==> config.mk <==
export PLATFORM = ihp-sg13g2
export DESIGN_NAME = mips_cpu_bus_extend_stage_flat
export DESIGN_NICKNAME = d
export VERILOG_FILES = /design/src/rtl/mips_cpu_bus_pkg.sv /design/src/rtl/mips_cpu_bus_extend_stage_if.sv /design/src/rtl/mips_cpu_bus_extend_unit.sv /design/src/rtl/mips_cpu_bus_extend_stage.sv /design/src/flat_wrapper.sv
export SDC_FILE = /design/constraint.sdc
export NUM_CORES = 1
export LEC_CHECK = 0
export BUFFER_PORTS_ARGS = -buffer_cell sg13g2_buf_2
export CORE_MARGIN = 20
export CORE_UTILIZATION = 46
export DETAILED_ROUTE_END_ITERATION = 16
export HOLD_SLACK_MARGIN = 0.02
export PLACE_DENSITY = 0.69
export SLEW_MARGIN = 10
export SYNTH_ARGS = -nofsm -noshare
export SYNTH_HDL_FRONTEND = slang
export SYNTH_SLANG_ARGS = --single-unit
==> constraint.sdc <==
create_clock -name clk -period 1.8 [get_ports clk]
set_input_delay 0.27 -clock clk [delete_from_list [all_inputs] [get_ports clk]]
set_output_delay 0.27 -clock clk [all_outputs]
set_load 0.02 [all_outputs]
==> src/rtl/mips_cpu_bus_pkg.sv <==
// Shared definitions for the bus CPU decode path: extension mode codes and
// default operand geometry.
package mips_cpu_bus_pkg;

    localparam int DEFAULT_DATA_WIDTH = 32;
    localparam int DEFAULT_IMM_WIDTH  = 16;
    localparam int DEFAULT_SA_WIDTH   = 5;
    localparam int DEFAULT_TAG_WIDTH  = 5;

    // Codes 5..7 are unassigned and extend to zero.
    typedef enum logic [2:0] {
        EXT_SIGN   = 3'd0,
        EXT_ZERO   = 3'd1,
        EXT_LUI    = 3'd2,
        EXT_SHAMT  = 3'd3,
        EXT_BRANCH = 3'd4
    } ext_mode_t;

endpackage

==> src/rtl/mips_cpu_bus_extend_stage_if.sv <==
// Handshake bundle for the operand-extension stage: input offer side and
// registered output side. The slave modport is the stage's view.
interface mips_cpu_bus_extend_stage_if
    import mips_cpu_bus_pkg::*;
#(
    parameter int DATA_WIDTH = DEFAULT_DATA_WIDTH,
    parameter int IMM_WIDTH  = DEFAULT_IMM_WIDTH,
    parameter int SA_WIDTH   = DEFAULT_SA_WIDTH,
    parameter int TAG_WIDTH  = DEFAULT_TAG_WIDTH
);
    logic                  in_valid;
    logic                  in_ready;
    logic [IMM_WIDTH-1:0]  in_imm;
    logic [SA_WIDTH-1:0]   in_sa;
    logic [2:0]            in_mode;
    logic [TAG_WIDTH-1:0]  in_tag;
    logic                  out_valid;
    logic                  out_ready;
    logic [DATA_WIDTH-1:0] out_data;
    logic [TAG_WIDTH-1:0]  out_tag;

    modport master (
        output in_valid, in_imm, in_sa, in_mode, in_tag, out_ready,
        input  in_ready, out_valid, out_data, out_tag
    );

    modport slave (
        input  in_valid, in_imm, in_sa, in_mode, in_tag, out_ready,
        output in_ready, out_valid, out_data, out_tag
    );

endinterface

==> src/rtl/mips_cpu_bus_extend_unit.sv <==
// Combinational mode -> operand function. Turns an immediate or shift amount
// into a full-width operand; unassigned mode codes give zero.
module mips_cpu_bus_extend_unit
    import mips_cpu_bus_pkg::*;
#(
    parameter int DATA_WIDTH = DEFAULT_DATA_WIDTH,
    parameter int IMM_WIDTH  = DEFAULT_IMM_WIDTH,
    parameter int SA_WIDTH   = DEFAULT_SA_WIDTH
) (
    input  logic [IMM_WIDTH-1:0]  imm,
    input  logic [SA_WIDTH-1:0]   sa,
    input  logic [2:0]            mode,
    output logic [DATA_WIDTH-1:0] operand
);
    localparam int UPPER = DATA_WIDTH - IMM_WIDTH;

    logic [DATA_WIDTH-1:0] imm_sext;

    assign imm_sext = {{UPPER{imm[IMM_WIDTH-1]}}, imm};

    // Select the extension; the branch shift drops the two top bits.
    always_comb begin
        operand = '0;
        case (mode)
            EXT_SIGN:   operand = imm_sext;
            EXT_ZERO:   operand = {{UPPER{1'b0}}, imm};
            EXT_LUI:    operand = {imm, {UPPER{1'b0}}};
            EXT_SHAMT:  operand = {{(DATA_WIDTH-SA_WIDTH){1'b0}}, sa};
            EXT_BRANCH: operand = imm_sext << 2;
            default:    operand = '0;
        endcase
    end

endmodule

==> src/rtl/mips_cpu_bus_extend_stage.sv <==
// Registered operand-extension stage with a two-entry skid buffer.
//
//   state | meaning
//   EMPTY | no entry held, out_valid low
//   ONE   | main register holds the oldest entry
//   FULL  | main and skid both hold entries; upstream is stalled
//
// in_ready is a register that mirrors "skid empty", so there is no path from
// out_ready to in_ready and no path from in_* to out_*.
module mips_cpu_bus_extend_stage
    import mips_cpu_bus_pkg::*;
#(
    parameter int DATA_WIDTH = DEFAULT_DATA_WIDTH,
    parameter int IMM_WIDTH  = DEFAULT_IMM_WIDTH,
    parameter int SA_WIDTH   = DEFAULT_SA_WIDTH,
    parameter int TAG_WIDTH  = DEFAULT_TAG_WIDTH
) (
    input logic clk,
    input logic reset,
    input logic flush,
    mips_cpu_bus_extend_stage_if.slave bus
);
    typedef enum logic [1:0] {
        EMPTY = 2'd0,
        ONE   = 2'd1,
        FULL  = 2'd2
    } state_t;

    state_t                state;
    logic                  out_valid_q;
    logic                  in_ready_q;
    logic [DATA_WIDTH-1:0] main_data;
    logic [TAG_WIDTH-1:0]  main_tag;
    logic [DATA_WIDTH-1:0] skid_data;
    logic [TAG_WIDTH-1:0]  skid_tag;
    logic [DATA_WIDTH-1:0] ext_operand;
    logic                  accept;
    logic                  drain;

    mips_cpu_bus_extend_unit #(
        .DATA_WIDTH (DATA_WIDTH),
        .IMM_WIDTH  (IMM_WIDTH),
        .SA_WIDTH   (SA_WIDTH)
    ) u_extend (
        .imm     (bus.in_imm),
        .sa      (bus.in_sa),
        .mode    (bus.in_mode),
        .operand (ext_operand)
    );

    assign accept = bus.in_valid && in_ready_q && !flush;
    assign drain  = out_valid_q && bus.out_ready;

    // Buffer state, storage and registered handshake outputs.
    always_ff @(posedge clk) begin
        if (reset) begin
            state       <= EMPTY;
            out_valid_q <= 1'b0;
            in_ready_q  <= 1'b1;
            main_data   <= '0;
            main_tag    <= '0;
            skid_data   <= '0;
            skid_tag    <= '0;
        end else if (flush) begin
            // A drain in this cycle has already been taken by downstream.
            state       <= EMPTY;
            out_valid_q <= 1'b0;
            in_ready_q  <= 1'b1;
        end else begin
            case (state)
                EMPTY: begin
                    if (accept) begin
                        main_data   <= ext_operand;
                        main_tag    <= bus.in_tag;
                        out_valid_q <= 1'b1;
                        state       <= ONE;
                    end
                end
                ONE: begin
                    if (accept && drain) begin
                        main_data <= ext_operand;
                        main_tag  <= bus.in_tag;
                    end else if (accept) begin
                        skid_data  <= ext_operand;
                        skid_tag   <= bus.in_tag;
                        in_ready_q <= 1'b0;
                        state      <= FULL;
                    end else if (drain) begin
                        out_valid_q <= 1'b0;
                        state       <= EMPTY;
                    end
                end
                FULL: begin
                    if (drain) begin
                        main_data  <= skid_data;
                        main_tag   <= skid_tag;
                        in_ready_q <= 1'b1;
                        state      <= ONE;
                    end
                end
                default: begin
                    state       <= EMPTY;
                    out_valid_q <= 1'b0;
                    in_ready_q  <= 1'b1;
                end
            endcase
        end
    end

    assign bus.in_ready  = in_ready_q;
    assign bus.out_valid = out_valid_q;
    assign bus.out_data  = main_data;
    assign bus.out_tag   = main_tag;

endmodule
==> src/flat_wrapper.sv <==
// flat-port wrapper written by rule: the top's interface ports become plain ports
module mips_cpu_bus_extend_stage_flat import mips_cpu_bus_pkg::*;
#(
    parameter int DATA_WIDTH = DEFAULT_DATA_WIDTH,
    parameter int IMM_WIDTH  = DEFAULT_IMM_WIDTH,
    parameter int SA_WIDTH   = DEFAULT_SA_WIDTH,
    parameter int TAG_WIDTH  = DEFAULT_TAG_WIDTH
)
  (clk, reset, flush, bus_in_valid, bus_in_imm, bus_in_sa, bus_in_mode, bus_in_tag, bus_out_ready, bus_in_ready, bus_out_valid, bus_out_data, bus_out_tag);
  mips_cpu_bus_extend_stage_if #(.DATA_WIDTH(DATA_WIDTH), .IMM_WIDTH(IMM_WIDTH), .SA_WIDTH(SA_WIDTH), .TAG_WIDTH(TAG_WIDTH)) bus_i ();
  input logic clk;
  input logic reset;
  input logic flush;
  input wire logic [$bits(bus_i.in_valid)-1:0] bus_in_valid;
  input wire logic [$bits(bus_i.in_imm)-1:0] bus_in_imm;
  input wire logic [$bits(bus_i.in_sa)-1:0] bus_in_sa;
  input wire logic [$bits(bus_i.in_mode)-1:0] bus_in_mode;
  input wire logic [$bits(bus_i.in_tag)-1:0] bus_in_tag;
  input wire logic [$bits(bus_i.out_ready)-1:0] bus_out_ready;
  output wire logic [$bits(bus_i.in_ready)-1:0] bus_in_ready;
  output wire logic [$bits(bus_i.out_valid)-1:0] bus_out_valid;
  output wire logic [$bits(bus_i.out_data)-1:0] bus_out_data;
  output wire logic [$bits(bus_i.out_tag)-1:0] bus_out_tag;
  assign bus_i.in_valid = bus_in_valid;
  assign bus_i.in_imm = bus_in_imm;
  assign bus_i.in_sa = bus_in_sa;
  assign bus_i.in_mode = bus_in_mode;
  assign bus_i.in_tag = bus_in_tag;
  assign bus_i.out_ready = bus_out_ready;
  assign bus_in_ready = bus_i.in_ready;
  assign bus_out_valid = bus_i.out_valid;
  assign bus_out_data = bus_i.out_data;
  assign bus_out_tag = bus_i.out_tag;
  mips_cpu_bus_extend_stage #(.DATA_WIDTH(DATA_WIDTH), .IMM_WIDTH(IMM_WIDTH), .SA_WIDTH(SA_WIDTH), .TAG_WIDTH(TAG_WIDTH)) u_core (.clk(clk), .reset(reset), .flush(flush), .bus(bus_i));
endmodule
==> run summary, run 1 <==
RUN STATUS
--------------------------------------------------------------------------------------------------
Run status                                                                            finished with violations
Violated checks                                                                       max-fanout violations

YOSYS
--------------------------------------------------------------------------------------------------
Cell count after synthesis                                                                     495
Synth warnings                                                                                   1
Largest cells by area after synthesis                                                 dfrbpq_1 50%, nor2_1 10%, a21oi_1 6.8%
Area share of the leading cell type in the synthesized netlist                               0.502
Leading area contributor after synthesis                                                  dfrbpq_1
Synth cell count leaders                                                              108 x nor2_1, 78 x dfrbpq_1, 57 x a21oi_1, 43 x nand2_1, 32 x nor3_1
Cell variety after synth                                                                        32
Fraction of the yosys area taken by sequential cells                                         0.502
Mapped Avg Cell Area                                                                      15.4 µm²
Post-Synthesis Cell Area                                                                  7610 µm²
Flip-flop and latch count after synthesis                                                       78
Most frequent cell after synthesis                                                          nor2_1
Commonest register cell after synthesis                                                   dfrbpq_1

POWER
--------------------------------------------------------------------------------------------------
Final Total Pwr                                                                            3.84 mW
Leakage power                                                                               462 nW
Ratio of total power to cell area                                                       420 nW/µm²
Highest ir drop seen on vdd                                                                6.12 mV

PLACEMENT
--------------------------------------------------------------------------------------------------
Count of port buffers added during placement                                                    72
Cell count after placement                                                                     654
Final HPWL from detailed placement                                                        12500 µm
Final weighted congestion of routability-driven global placement                             0.516

ROUTE
--------------------------------------------------------------------------------------------------
First-pass iteration count of the detailed router                                                4
Highest metal layer with signal wires                                                       Metal5
Routed wirelength normalized by instance count                                             23.2 µm
Vias                                                                                          3771
Detailed-routing wirelength on Metal2                                                      7940 µm
DRT Wirelength                                                                            15600 µm
Metal3 routed WL                                                                           7130 µm
Sum of Metal4 wire segment lengths after detailed routing                                   504 µm
Remaining antenna violation count after routing                                                  0
Residual DRC count                                                                               0
Average via count per standard cell                                                           5.60
Detailed Route Iter0 Violations                                                                169

TIMING
--------------------------------------------------------------------------------------------------
Measured slew at the worst slew-check pin                                                   417 ps
Relative slew slack                                                                          0.834
Number of max-slew violations in the final report                                                0
Post-layout minimum cycle time                                                             1420 ps
Maximum clock skew at final layout                                                         3.97 ps
Period utilisation layout                                                                    0.788
Final setup fails                                                                                0
Aggregate negative setup slack                                                                0 ps
Max-fanout violation count                                                                       1
Highest Clock Rate                                                                         705 MHz
Number of hold violations in the final report                                                    0
Worst hold slack across all endpoints                                                       111 ps
Unrepaired setup endpoints after global routing                                              false

CLOCKING
--------------------------------------------------------------------------------------------------
Resized Gates After CTS                                                                          0
Number of clock buffers inserted by TritonCTS                                                   17
Postcts setup bufs                                                                               0
Skew-Pair Late Insertion Delay                                                              340 ps
Number of hold buffers added after CTS                                                           0
Total clock sinks                                                                               78
Clock transition time at the flip-flop clock pins of the worst setup and hold paths          30 ps
Bufs on Longest Clock Path                                                                       2
CTS tree                                                                                      done
Root Driver                                                                                  buf_4
H-tree lvl count                                                                                 4

GRT
--------------------------------------------------------------------------------------------------
Antenna violations before repair                                                                 0
Number of global-route vias before repair                                                     3975
First-pass GRT wire length                                                                24800 µm
Pin count of the biggest net entering global routing                                            17
GR Util All Layers                                                                          0.0765
Total grt overflow                                                                               0

FLOORPLANNING
--------------------------------------------------------------------------------------------------
Initial cell density of the core                                                             0.476
Number of tap cells inserted                                                                     0
Standard-cell row count                                                                         33
Die boundary width                                                                          169 µm
Core region area                                                                         16000 µm²
Area of the die                                                                          28400 µm²
Number of primary I/O pins                                                                      73
Vert. Die Dim                                                                               169 µm

LAYOUT
--------------------------------------------------------------------------------------------------
Antenna diode instance count                                                                     0
Fill cell instance count of the final layout                                                   930
Layout overhead on the synthesized area                                                      20.2%
Total number of nets in the final design                                                       707
Count of non-filler cells in the finished layout                                               673
Share of cells above drive strength 1                                                        0.149

CRITICAL PATH
--------------------------------------------------------------------------------------------------
Nature of the critical path startpoint                                                        flop
Endpoint class of the critical path                                                           flop
Maximum net fanout on the critical path                                                          8
Start-to-end type of the worst setup path                                                  reg2reg
Arrival time worst endpoint                                                                1620 ps
Required time of the worst setup path                                                      2000 ps

FLOW RUN
--------------------------------------------------------------------------------------------------
Max capacitance violation total                                                                  0

WORST HOLD PATH
--------------------------------------------------------------------------------------------------
Worst hold-check path type                                                                  in2reg

==> critical path, stage by stage, from the launching register on <==
cell	delay, ps
dfrbpq_1	210
nand2_1	140
nand2_2	130
a221oi_1	390
buf_1	260
nand2_1	90
o21ai_1	50
==> cell families (layout without fill, tap and decap cells) <==
family	after synthesis	in the layout	share of synthesized area
muxes	6	6	0.0143
other	1	78	0.000953
DFF	78	78	0.502
buffers and inverters	54	155	0.0698
AOI/OAI and AO/OA	116	116	0.154
and+or+nand+nor	240	240	0.259
==> per-layer routing <==
metal	GRT usage	vias up
Metal1	-	2007
Metal2	0.187	1683
Metal3	0.125	79
Metal4	0.000643	2
Metal5	0	-
==> final cells by class <==
type                            instances  area, µm²  share of cell area
Sequential cell                        78       3820               0.417
Multi-Input combinational cell        362       3250               0.355
Timing Repair Buffer                  127       1060               0.116
Tie cell                               78        566              0.0618
Clock buffer                           17        392              0.0428
Inverter                                9       49.0             0.00535
Clock inverter                          2       10.9             0.00119
==> registers in the layout, summed over array words and instances (netlist names) <==
register and count:
u_core.bus.in_ready 1, u_core.bus.out_data 32, u_core.bus.out_tag 5, u_core.bus.out_valid 1, u_core.skid_data 32, u_core.skid_tag 5
u_core.state 2
==> stage by stage <==
step,instance area (µm²),worst slack [ps],util
finish,9150,381,0.573
global route,9150,232,0.573
CTS,9150,373,0.573
detailed placement,8750,263,0.547
global placement,8750,323,0.547
floorplan,8170,668,-
==> report_power, final <==
group,total [mW],internal (mW),switching [mW]
Sequential,2.42,2.40,0.0158
Clock,1.13,0.673,0.459
Combinational,0.293,0.110,0.183
==> placed cells by master, fill, tap and decap left out, types with 2 or more instances in the layout <==
| master | count |
|---|---|
| nor2_1 | 108 |
| dfrbpq_1 | 78 |
| tiehi | 78 |
| buf_2 | 73 |
| a21oi_1 | 57 |
| buf_1 | 53 |
| nand2_1 | 43 |
| nor3_1 | 32 |
| o21ai_1 | 23 |
| buf_8 | 16 |
| and2_1 | 15 |
| a22oi_1 | 15 |
| a21o_1 | 13 |
| nor2b_1 | 12 |
| inv_1 | 11 |
| nand3b_1 | 6 |
| a221oi_1 | 6 |
| mux2_1 | 6 |
| nand3_1 | 5 |
| nand4_1 | 3 |
| or2_1 | 3 |
| or3_1 | 3 |
| nor2_2 | 2 |
| nand2b_1 | 2 |
| nand2b_2 | 2 |
| buf_4 | 2 |
==> final timing paths <==
kind              depth (start not counted)  slack [ps]                                    to                                 start
setup / recovery                          6         380  u_core.bus.out_data[23]$_SDFFE_PP0P_     u_core.bus.out_valid$_SDFFE_PP0P_
hold / removal                            2         110     u_core.skid_data[10]$_SDFFE_PP0P_                                 reset
setup reg to reg                          6         380  u_core.bus.out_data[23]$_SDFFE_PP0P_     u_core.bus.out_valid$_SDFFE_PP0P_
hold reg to reg                           2         280  u_core.bus.out_data[29]$_SDFFE_PP0P_  u_core.bus.out_data[29]$_SDFFE_PP0P_
Power figures use the tool's default switching activity.
==> inputs of run 2 (changes only) <==
--- a/config.mk
+++ b/config.mk
@@ -5,12 +5,13 @@
 export SDC_FILE = /design/constraint.sdc
 export NUM_CORES = 1
 export LEC_CHECK = 0
+export ABC_AREA = 1
 export BUFFER_PORTS_ARGS = -buffer_cell sg13g2_buf_2
 export CORE_MARGIN = 20
 export CORE_UTILIZATION = 46
 export DETAILED_ROUTE_END_ITERATION = 16
 export HOLD_SLACK_MARGIN = 0.02
-export PLACE_DENSITY = 0.69
+export PLACE_DENSITY = 0.71
 export SLEW_MARGIN = 10
 export SYNTH_ARGS = -nofsm -noshare
 export SYNTH_HDL_FRONTEND = slang
==> constraint.sdc (replaced) <==
create_clock -name clk -period 1.14 [get_ports clk]
set_input_delay 0.171 -clock clk [delete_from_list [all_inputs] [get_ports clk]]
set_output_delay 0.171 -clock clk [all_outputs]
set_load 0.02 [all_outputs]
==> run summary, run 2 <==
GRT
--------------------------------------------------------------------------------------------------
Pin count of the biggest net entering global routing                                            17
Total grt overflow                                                                               0
First-pass GRT wire length                                                                26800 µm
Number of global-route vias before repair                                                     4371
GR Util All Layers                                                                          0.0755
Antenna violations before repair                                                                 0

POWER
--------------------------------------------------------------------------------------------------
Reg power frac                                                                               0.602
Switching power                                                                            1.19 mW
Part of the total power dissipated in the clock network                                      0.278
Internal power                                                                             5.23 mW
Fraction of power spent switching nets                                                       0.185
Highest ir drop seen on vdd                                                                16.0 mV
Ratio of total power to cell area                                                       588 nW/µm²
Leakage power                                                                               507 nW
Final Total Pwr                                                                            6.42 mW
Gate power share                                                                             0.120

ROUTE
--------------------------------------------------------------------------------------------------
Remaining antenna violation count after routing                                                  0
First-pass iteration count of the detailed router                                                5
Detailed-routing wirelength on Metal2                                                      9340 µm
Sum of Metal4 wire segment lengths after detailed routing                                   502 µm
DRT Wirelength                                                                            17400 µm
Routed wirelength normalized by instance count                                             20.9 µm
Vias                                                                                          4289
Metal3 routed WL                                                                           7570 µm
Residual DRC count                                                                               0
Average via count per standard cell                                                           5.14
Detailed Route Iter0 Violations                                                                254

RUN STATUS
--------------------------------------------------------------------------------------------------
Run status                                                                            finished with violations
Violated checks                                                                       max-fanout violations, negative setup slack

YOSYS
--------------------------------------------------------------------------------------------------
Flip-flop and latch count after synthesis                                                       78
Post-Synthesis Cell Area                                                                  8620 µm²
Synth warnings                                                                                   1
Largest cells by area after synthesis                                                 dfrbpq_1 44%, nand2_1 10%, nand2_2 8.5%
Cell variety after synth                                                                        23
Synth cell count leaders                                                              119 x nand2_1, 78 x dfrbpq_1, 73 x a21oi_1, 70 x inv_1, 67 x nand2_2
Leading area contributor after synthesis                                                  dfrbpq_1
Mapped Avg Cell Area                                                                      13.9 µm²
Area share of the leading cell type in the synthesized netlist                               0.443
Commonest register cell after synthesis                                                   dfrbpq_1
Most frequent cell after synthesis                                                         nand2_1
Cell count after synthesis                                                                     618
Fraction of the yosys area taken by sequential cells                                         0.443

FLOORPLANNING
--------------------------------------------------------------------------------------------------
Number of tap cells inserted                                                                     0
Die boundary width                                                                          177 µm
Vert. Die Dim                                                                               177 µm
Standard-cell row count                                                                         35
Initial cell density of the core                                                             0.478
Core region area                                                                         18000 µm²
Number of primary I/O pins                                                                      73
Area of the die                                                                          31300 µm²

TIMING
--------------------------------------------------------------------------------------------------
Number of max-slew violations in the final report                                                0
Measured slew at the worst slew-check pin                                                   198 ps
Max-fanout violation count                                                                       1
Aggregate negative setup slack                                                             -924 ps
Unrepaired setup endpoints after global routing                                               true
Highest Clock Rate                                                                         840 MHz
Number of hold violations in the final report                                                    0
Smallest setup slack after layout                                                         -49.8 ps
Final setup fails                                                                               27
Relative slew slack                                                                          0.921
Post-layout minimum cycle time                                                             1190 ps
Maximum clock skew at final layout                                                         6.85 ps
Period utilisation layout                                                                     1.04
Worst hold slack across all endpoints                                                      58.1 ps

LAYOUT
--------------------------------------------------------------------------------------------------
Antenna diode instance count                                                                     0
Commonest cells after routing, fill and taps aside                                    94 x nand2_1, 92 x nand2_2, 91 x buf_2
Layout overhead on the synthesized area                                                      26.5%
Final design instance area without fill                                                  10900 µm²
Fill cell instance count of the final layout                                                  1020
Most frequent standard cell in the layout excluding fill and tap cells                     nand2_1
Share of cells above drive strength 1                                                        0.330
Total number of nets in the final design                                                       868

CLOCKING
--------------------------------------------------------------------------------------------------
Clock transition time at the flip-flop clock pins of the worst setup and hold paths          30 ps
Total clock sinks                                                                               78
Number of clock buffers inserted by TritonCTS                                                   17
Bufs on Longest Clock Path                                                                       2
Root Driver                                                                                  buf_4
Number of hold buffers added after CTS                                                           0
CTS tree                                                                                      done
H-tree lvl count                                                                                 4
Skew-Pair Late Insertion Delay                                                              340 ps

PLACEMENT
--------------------------------------------------------------------------------------------------
Placement Cell Area                                                                      10100 µm²
Post-place setup slack                                                                    -77.9 ps
Final HPWL from detailed placement                                                        13700 µm
Count of port buffers added during placement                                                    72
Final weighted congestion of routability-driven global placement                             0.563

CRITICAL PATH
--------------------------------------------------------------------------------------------------
Arrival time worst endpoint                                                                1410 ps
Required time of the worst setup path                                                      1360 ps
Start-to-end type of the worst setup path                                                  reg2reg
Nature of the critical path startpoint                                                        flop
Maximum net fanout on the critical path                                                          7
Endpoint class of the critical path                                                           flop
Worst setup slack for register-to-register paths                                            -50 ps

WORST HOLD PATH
--------------------------------------------------------------------------------------------------
Worst hold-check path type                                                                  in2reg

FLOW RUN
--------------------------------------------------------------------------------------------------
Max capacitance violation total                                                                  0

-- run 2: cell types whose count changed after synthesis, moves of 27 or more --
cell / previous run / this run
inv_1: 9 / 70
nor3_1: 32 / 1
nor2_1: 108 / 50
nand2_2: 1 / 67
nor2b_2: 1 / 28
nand2_1: 43 / 119
nand3_1: 5 / 32
-- run 2: kinds of logic (layout without fill, tap and decap cells) --
logic type / Yosys count / in the layout / synth area share
DFF: 78 / 78 / 0.443
AOI/OAI and AO/OA: 112 / 112 / 0.118
other: 1 / 78 / 0.000842
buffers and inverters: 112 / 251 / 0.112
and+or+nand+nor: 315 / 315 / 0.326
-- run 2: metal layers --
metal,global-route usage,up-vias,part of all wire
Metal2,0.189,1869,0.54
Metal5,0,-,0
Metal1,-,2333,-
Metal3,0.120,87,0.43
Metal4,0.000584,0,0.029
-- run 2: what timing repair did --
action / CTS / global route
pin swaps: 1 / 13
setup buffers: 6 / 9
setup endpoints to repair: 31 / 55
gates resized for setup: 5 / 46
-- run 2: critical path, stage by stage, from the launching register on --
cell	delay (ps)
dfrbpq_2	200
nand2_2	50
nor2b_2	90
buf_1	110
nand2_2	60
nand2_2	40
nand2_2	60
nor2_2	120
buf_8	130
buf_8	90
nand2_1	50
nor2b_2	90
-- run 2: area by class of cell --
type                       instances  area [µm²]  share of cell area
multi-input combinational        427        3930               0.360
sequential                        78        3830               0.351
timing repair buffer             158        1760               0.162
tie                               78         566              0.0519
inverter                          74         421              0.0386
clock buffer                      17         392              0.0359
clock inverter                     2        10.9            0.000998
-- run 2: power by group through the flow --
stage,clock (mW),sequential (mW),combinational (mW)
floorplan,0,3.94,0.433
global placement,0,3.90,0.694
detailed placement,0,3.90,0.709
CTS,1.85,3.86,0.720
global route,1.95,3.87,0.848
finish,1.78,3.86,0.772
-- run 2: path summary, 6_finish.rpt --
check | startpoint | endpoint | cells past startpoint
worst max-delay path | u_core.bus.in_ready$_SDFFE_PP1P_ | u_core.bus.out_data[24]$_SDFFE_PP0P_ | 11
worst min-delay path | bus_in_tag[2] | u_core.skid_tag[2]$_SDFFE_PP0P_ | 3
worst max register to register | u_core.bus.in_ready$_SDFFE_PP1P_ | u_core.bus.out_data[24]$_SDFFE_PP0P_ | 11
worst min register to register | u_core.skid_data[20]$_SDFFE_PP0P_ | u_core.skid_data[20]$_SDFFE_PP0P_ | 2
-- run 2: per-stage QoR --
stage / util / std cells
final: 0.605 / 834
after global routing: 0.605 / 834
after CTS: 0.586 / 826
after detailed placement: 0.560 / 801
after global placement: 0.560 / 801
after floorplan: - / 695
==> inputs of run 3 (changes only) <==
--- a/config.mk
+++ b/config.mk
@@ -7,11 +7,12 @@
 export LEC_CHECK = 0
 export ABC_AREA = 1
 export BUFFER_PORTS_ARGS = -buffer_cell sg13g2_buf_2
+export CAP_MARGIN = 20
 export CORE_MARGIN = 20
 export CORE_UTILIZATION = 46
 export DETAILED_ROUTE_END_ITERATION = 16
 export HOLD_SLACK_MARGIN = 0.02
-export PLACE_DENSITY = 0.71
+export PLACE_DENSITY = 0.68
 export SLEW_MARGIN = 10
 export SYNTH_ARGS = -nofsm -noshare
 export SYNTH_HDL_FRONTEND = slang
==> constraint.sdc (replaced) <==
create_clock -name clk -period 1.16 [get_ports clk]
set_input_delay 0.174 -clock clk [delete_from_list [all_inputs] [get_ports clk]]
set_output_delay 0.174 -clock clk [all_outputs]
set_load 0.02 [all_outputs]
==> run summary, run 3 (synthesis results as in run 2) <==
CRITICAL PATH
--------------------------------------------------------------------------------------------------
Worst setup slack for register-to-register paths                                             50 ps
Endpoint of the most critical register-to-register path                               u_core.bus.out_data[31]$_SDFFE_PP0P_
Critical path's top delay family                                                      simple AND/OR/NAND/NOR gates
Worst reg-to-reg path cell count                                                                10
Start-to-end type of the worst setup path                                                  reg2reg
CP dominant cell by count                                                                  nand2_1
Start of the worst register-to-register path                                          u_core.bus.in_ready$_SDFFE_PP1P_
Arrival time worst endpoint                                                                1330 ps
Nature of the critical path startpoint                                                        flop
Ordered cell list for the critical path                                               nand3_1, nand2_1, nand3_1, nor2_2, buf_2, buf_2, buf_1, nand2_1, nand2_1, nor2_1
Buffer and inverter count on the worst path                                                      3
Required time of the worst setup path                                                      1380 ps
Endpoint class of the critical path                                                           flop
Start point of the critical path                                                      u_core.bus.in_ready$_SDFFE_PP1P_
Maximum net fanout on the critical path                                                          4
Highest-delay cell along the critical path                                                dfrbpq_2
Highest cell delay on the worst timing path                                                 200 ps

TIMING
--------------------------------------------------------------------------------------------------
Maximum clock skew at final layout                                                         6.26 ps
Aggregate negative setup slack                                                                0 ps
Highest Clock Rate                                                                         903 MHz
Max-fanout violation count                                                                       1
Relative slew slack                                                                          0.924
Number of hold violations in the final report                                                    0
Worst hold slack across all endpoints                                                      60.4 ps
Period utilisation layout                                                                    0.955
Number of max-slew violations in the final report                                                0
Post-layout minimum cycle time                                                             1110 ps
Unrepaired setup endpoints after global routing                                               true
Measured slew at the worst slew-check pin                                                   191 ps
Final setup fails                                                                                0

LAYOUT
--------------------------------------------------------------------------------------------------
Layout overhead on the synthesized area                                                      24.2%
Share of cells above drive strength 1                                                        0.293
Most frequent standard cell in the layout excluding fill and tap cells                     nand2_1
Antenna diode instance count                                                                     0
Multi-input logic area                                                                    3840 µm²
Commonest cells after routing, fill and taps aside                                    116 x nand2_1, 88 x buf_2, 78 x tiehi
Sequential cell area                                                                      3830 µm²
Fill cell instance count of the final layout                                                  1021
Util after Layout                                                                            0.594
Total number of nets in the final design                                                       873
Final design instance area without fill                                                  10700 µm²

CLOCKING
--------------------------------------------------------------------------------------------------
Skew-Pair Late Insertion Delay                                                              330 ps
Root Driver                                                                                  buf_4
Number of clock buffers inserted by TritonCTS                                                   17
Clock transition time at the flip-flop clock pins of the worst setup and hold paths          30 ps
H-tree lvl count                                                                                 4
Bufs on Longest Clock Path                                                                       2
Total clock sinks                                                                               78
CTS tree                                                                                      done

POWER
--------------------------------------------------------------------------------------------------
Internal power                                                                             5.12 mW
Highest ir drop seen on vdd                                                                9.16 mV
Ratio of total power to cell area                                                       585 nW/µm²
Leakage power                                                                               516 nW
Reg power frac                                                                               0.606
Gate power share                                                                             0.115
Switching power                                                                            1.14 mW
Part of the total power dissipated in the clock network                                      0.279
Fraction of power spent switching nets                                                       0.183

FLOORPLANNING
--------------------------------------------------------------------------------------------------
Standard-cell row count                                                                         35
Die boundary width                                                                          177 µm
Area of the die                                                                          31300 µm²
Core region area                                                                         18000 µm²
Number of primary I/O pins                                                                      73
Number of tap cells inserted                                                                     0
Vert. Die Dim                                                                               177 µm
Initial cell density of the core                                                             0.478

GRT
--------------------------------------------------------------------------------------------------
Number of global-route vias before repair                                                     4334
GR Util All Layers                                                                          0.0754
Total grt overflow                                                                               0
First-pass GRT wire length                                                                26800 µm
Antenna violations before repair                                                                 0
Pin count of the biggest net entering global routing                                            17

PLACEMENT
--------------------------------------------------------------------------------------------------
Count of port buffers added during placement                                                    72
Final weighted congestion of routability-driven global placement                             0.563
Final HPWL from detailed placement                                                        13800 µm
Placement Cell Area                                                                      10100 µm²

ROUTE
--------------------------------------------------------------------------------------------------
Remaining antenna violation count after routing                                                  0
DRT Wirelength                                                                            16900 µm
Vias                                                                                          4195
Routed wirelength normalized by instance count                                             20.1 µm
First-pass iteration count of the detailed router                                                4
Residual DRC count                                                                               0
Average via count per standard cell                                                           5.00
Detailed Route Iter0 Violations                                                                229

WORST HOLD PATH
--------------------------------------------------------------------------------------------------
Number of instances on the worst hold path                                                       3
End point of the worst hold path                                                      u_core.skid_tag[1]$_SDFFE_PP0P_
Worst hold-check path type                                                                  in2reg
Source of the worst hold timing path                                                  bus_in_tag[1]

RUN STATUS
--------------------------------------------------------------------------------------------------
Violated checks                                                                       max-fanout violations
Run status                                                                            finished with violations

FLOW RUN
--------------------------------------------------------------------------------------------------
Max capacitance violation total                                                                  0

==> run 3: area by class of cell <==
class                           instances  area share
Multi-Input combinational cell        427       0.359
Sequential cell                        78       0.357
Timing Repair Buffer                  163       0.154
Tie cell                               78      0.0529
Inverter                               74      0.0395
Clock buffer                           17      0.0366
Clock inverter                          2     0.00102
==> run 3: how the worst max path moves through the flow <==
stage                                                 endpoint  slack (ps)  cells past startpoint
after detailed placement    u_core.bus.out_tag[1]$_SDFFE_PP0P_         -80                     11
after floorplan           u_core.bus.out_data[15]$_SDFFE_PP0P_          70                     11
after global routing      u_core.bus.out_data[31]$_SDFFE_PP0P_         -60                     10
after global placement    u_core.bus.out_data[26]$_SDFFE_PP0P_         -50                     11
final                     u_core.bus.out_data[31]$_SDFFE_PP0P_          50                     10
after CTS                 u_core.bus.out_data[28]$_SDFFE_PP0P_          20                     11
==> run 3: power groups by stage <==
stage | sequential [mW] | combinational, mW | clock [mW]
after floorplan | 3.87 | 0.426 | 0
after global routing | 3.80 | 0.801 | 1.90
final | 3.79 | 0.723 | 1.74
after detailed placement | 3.83 | 0.697 | 0
after global placement | 3.83 | 0.681 | 0
after CTS | 3.79 | 0.710 | 1.80
==> run 3: repair_timing <==
action / 4_1_cts / 5_1_grt
hold buffers: 0 / 0
cloned: 0 / 0
endpoints found under the setup margin: 28 / 65
setup buffers: 7 / 6
resized for setup: 4 / 15
pin swaps: 2 / 4
==> run 3: layer usage <==
metal	share of wire	track usage	wire length, µm	vias to the layer above
Metal4	0.029	0	490	0
Metal3	0.44	0.122	7470	77
Metal2	0.53	0.188	8910	1774
Metal5	0	0	0	-
Metal1	-	-	-	2344
==> run 3: tightest hold or removal path, stage by stage <==
cell and delay [ps]:
buf_2 60, o21ai_1 90, a21oi_1 30
==> run 3: per-stage QoR <==
| stage | total power, mW | std cells | worst slack, ps |
|---|---|---|---|
| 2_1_floorplan | 4.30 | 695 | 74.1 |
| 3_3_place_gp | 4.51 | 807 | -46.8 |
| 3_5_place_dp | 4.53 | 807 | -84.7 |
| 5_1_grt | 6.50 | 839 | -57.2 |
| 6_report | 6.26 | 839 | 52.2 |
| 4_1_cts | 6.30 | 833 | 18.2 |
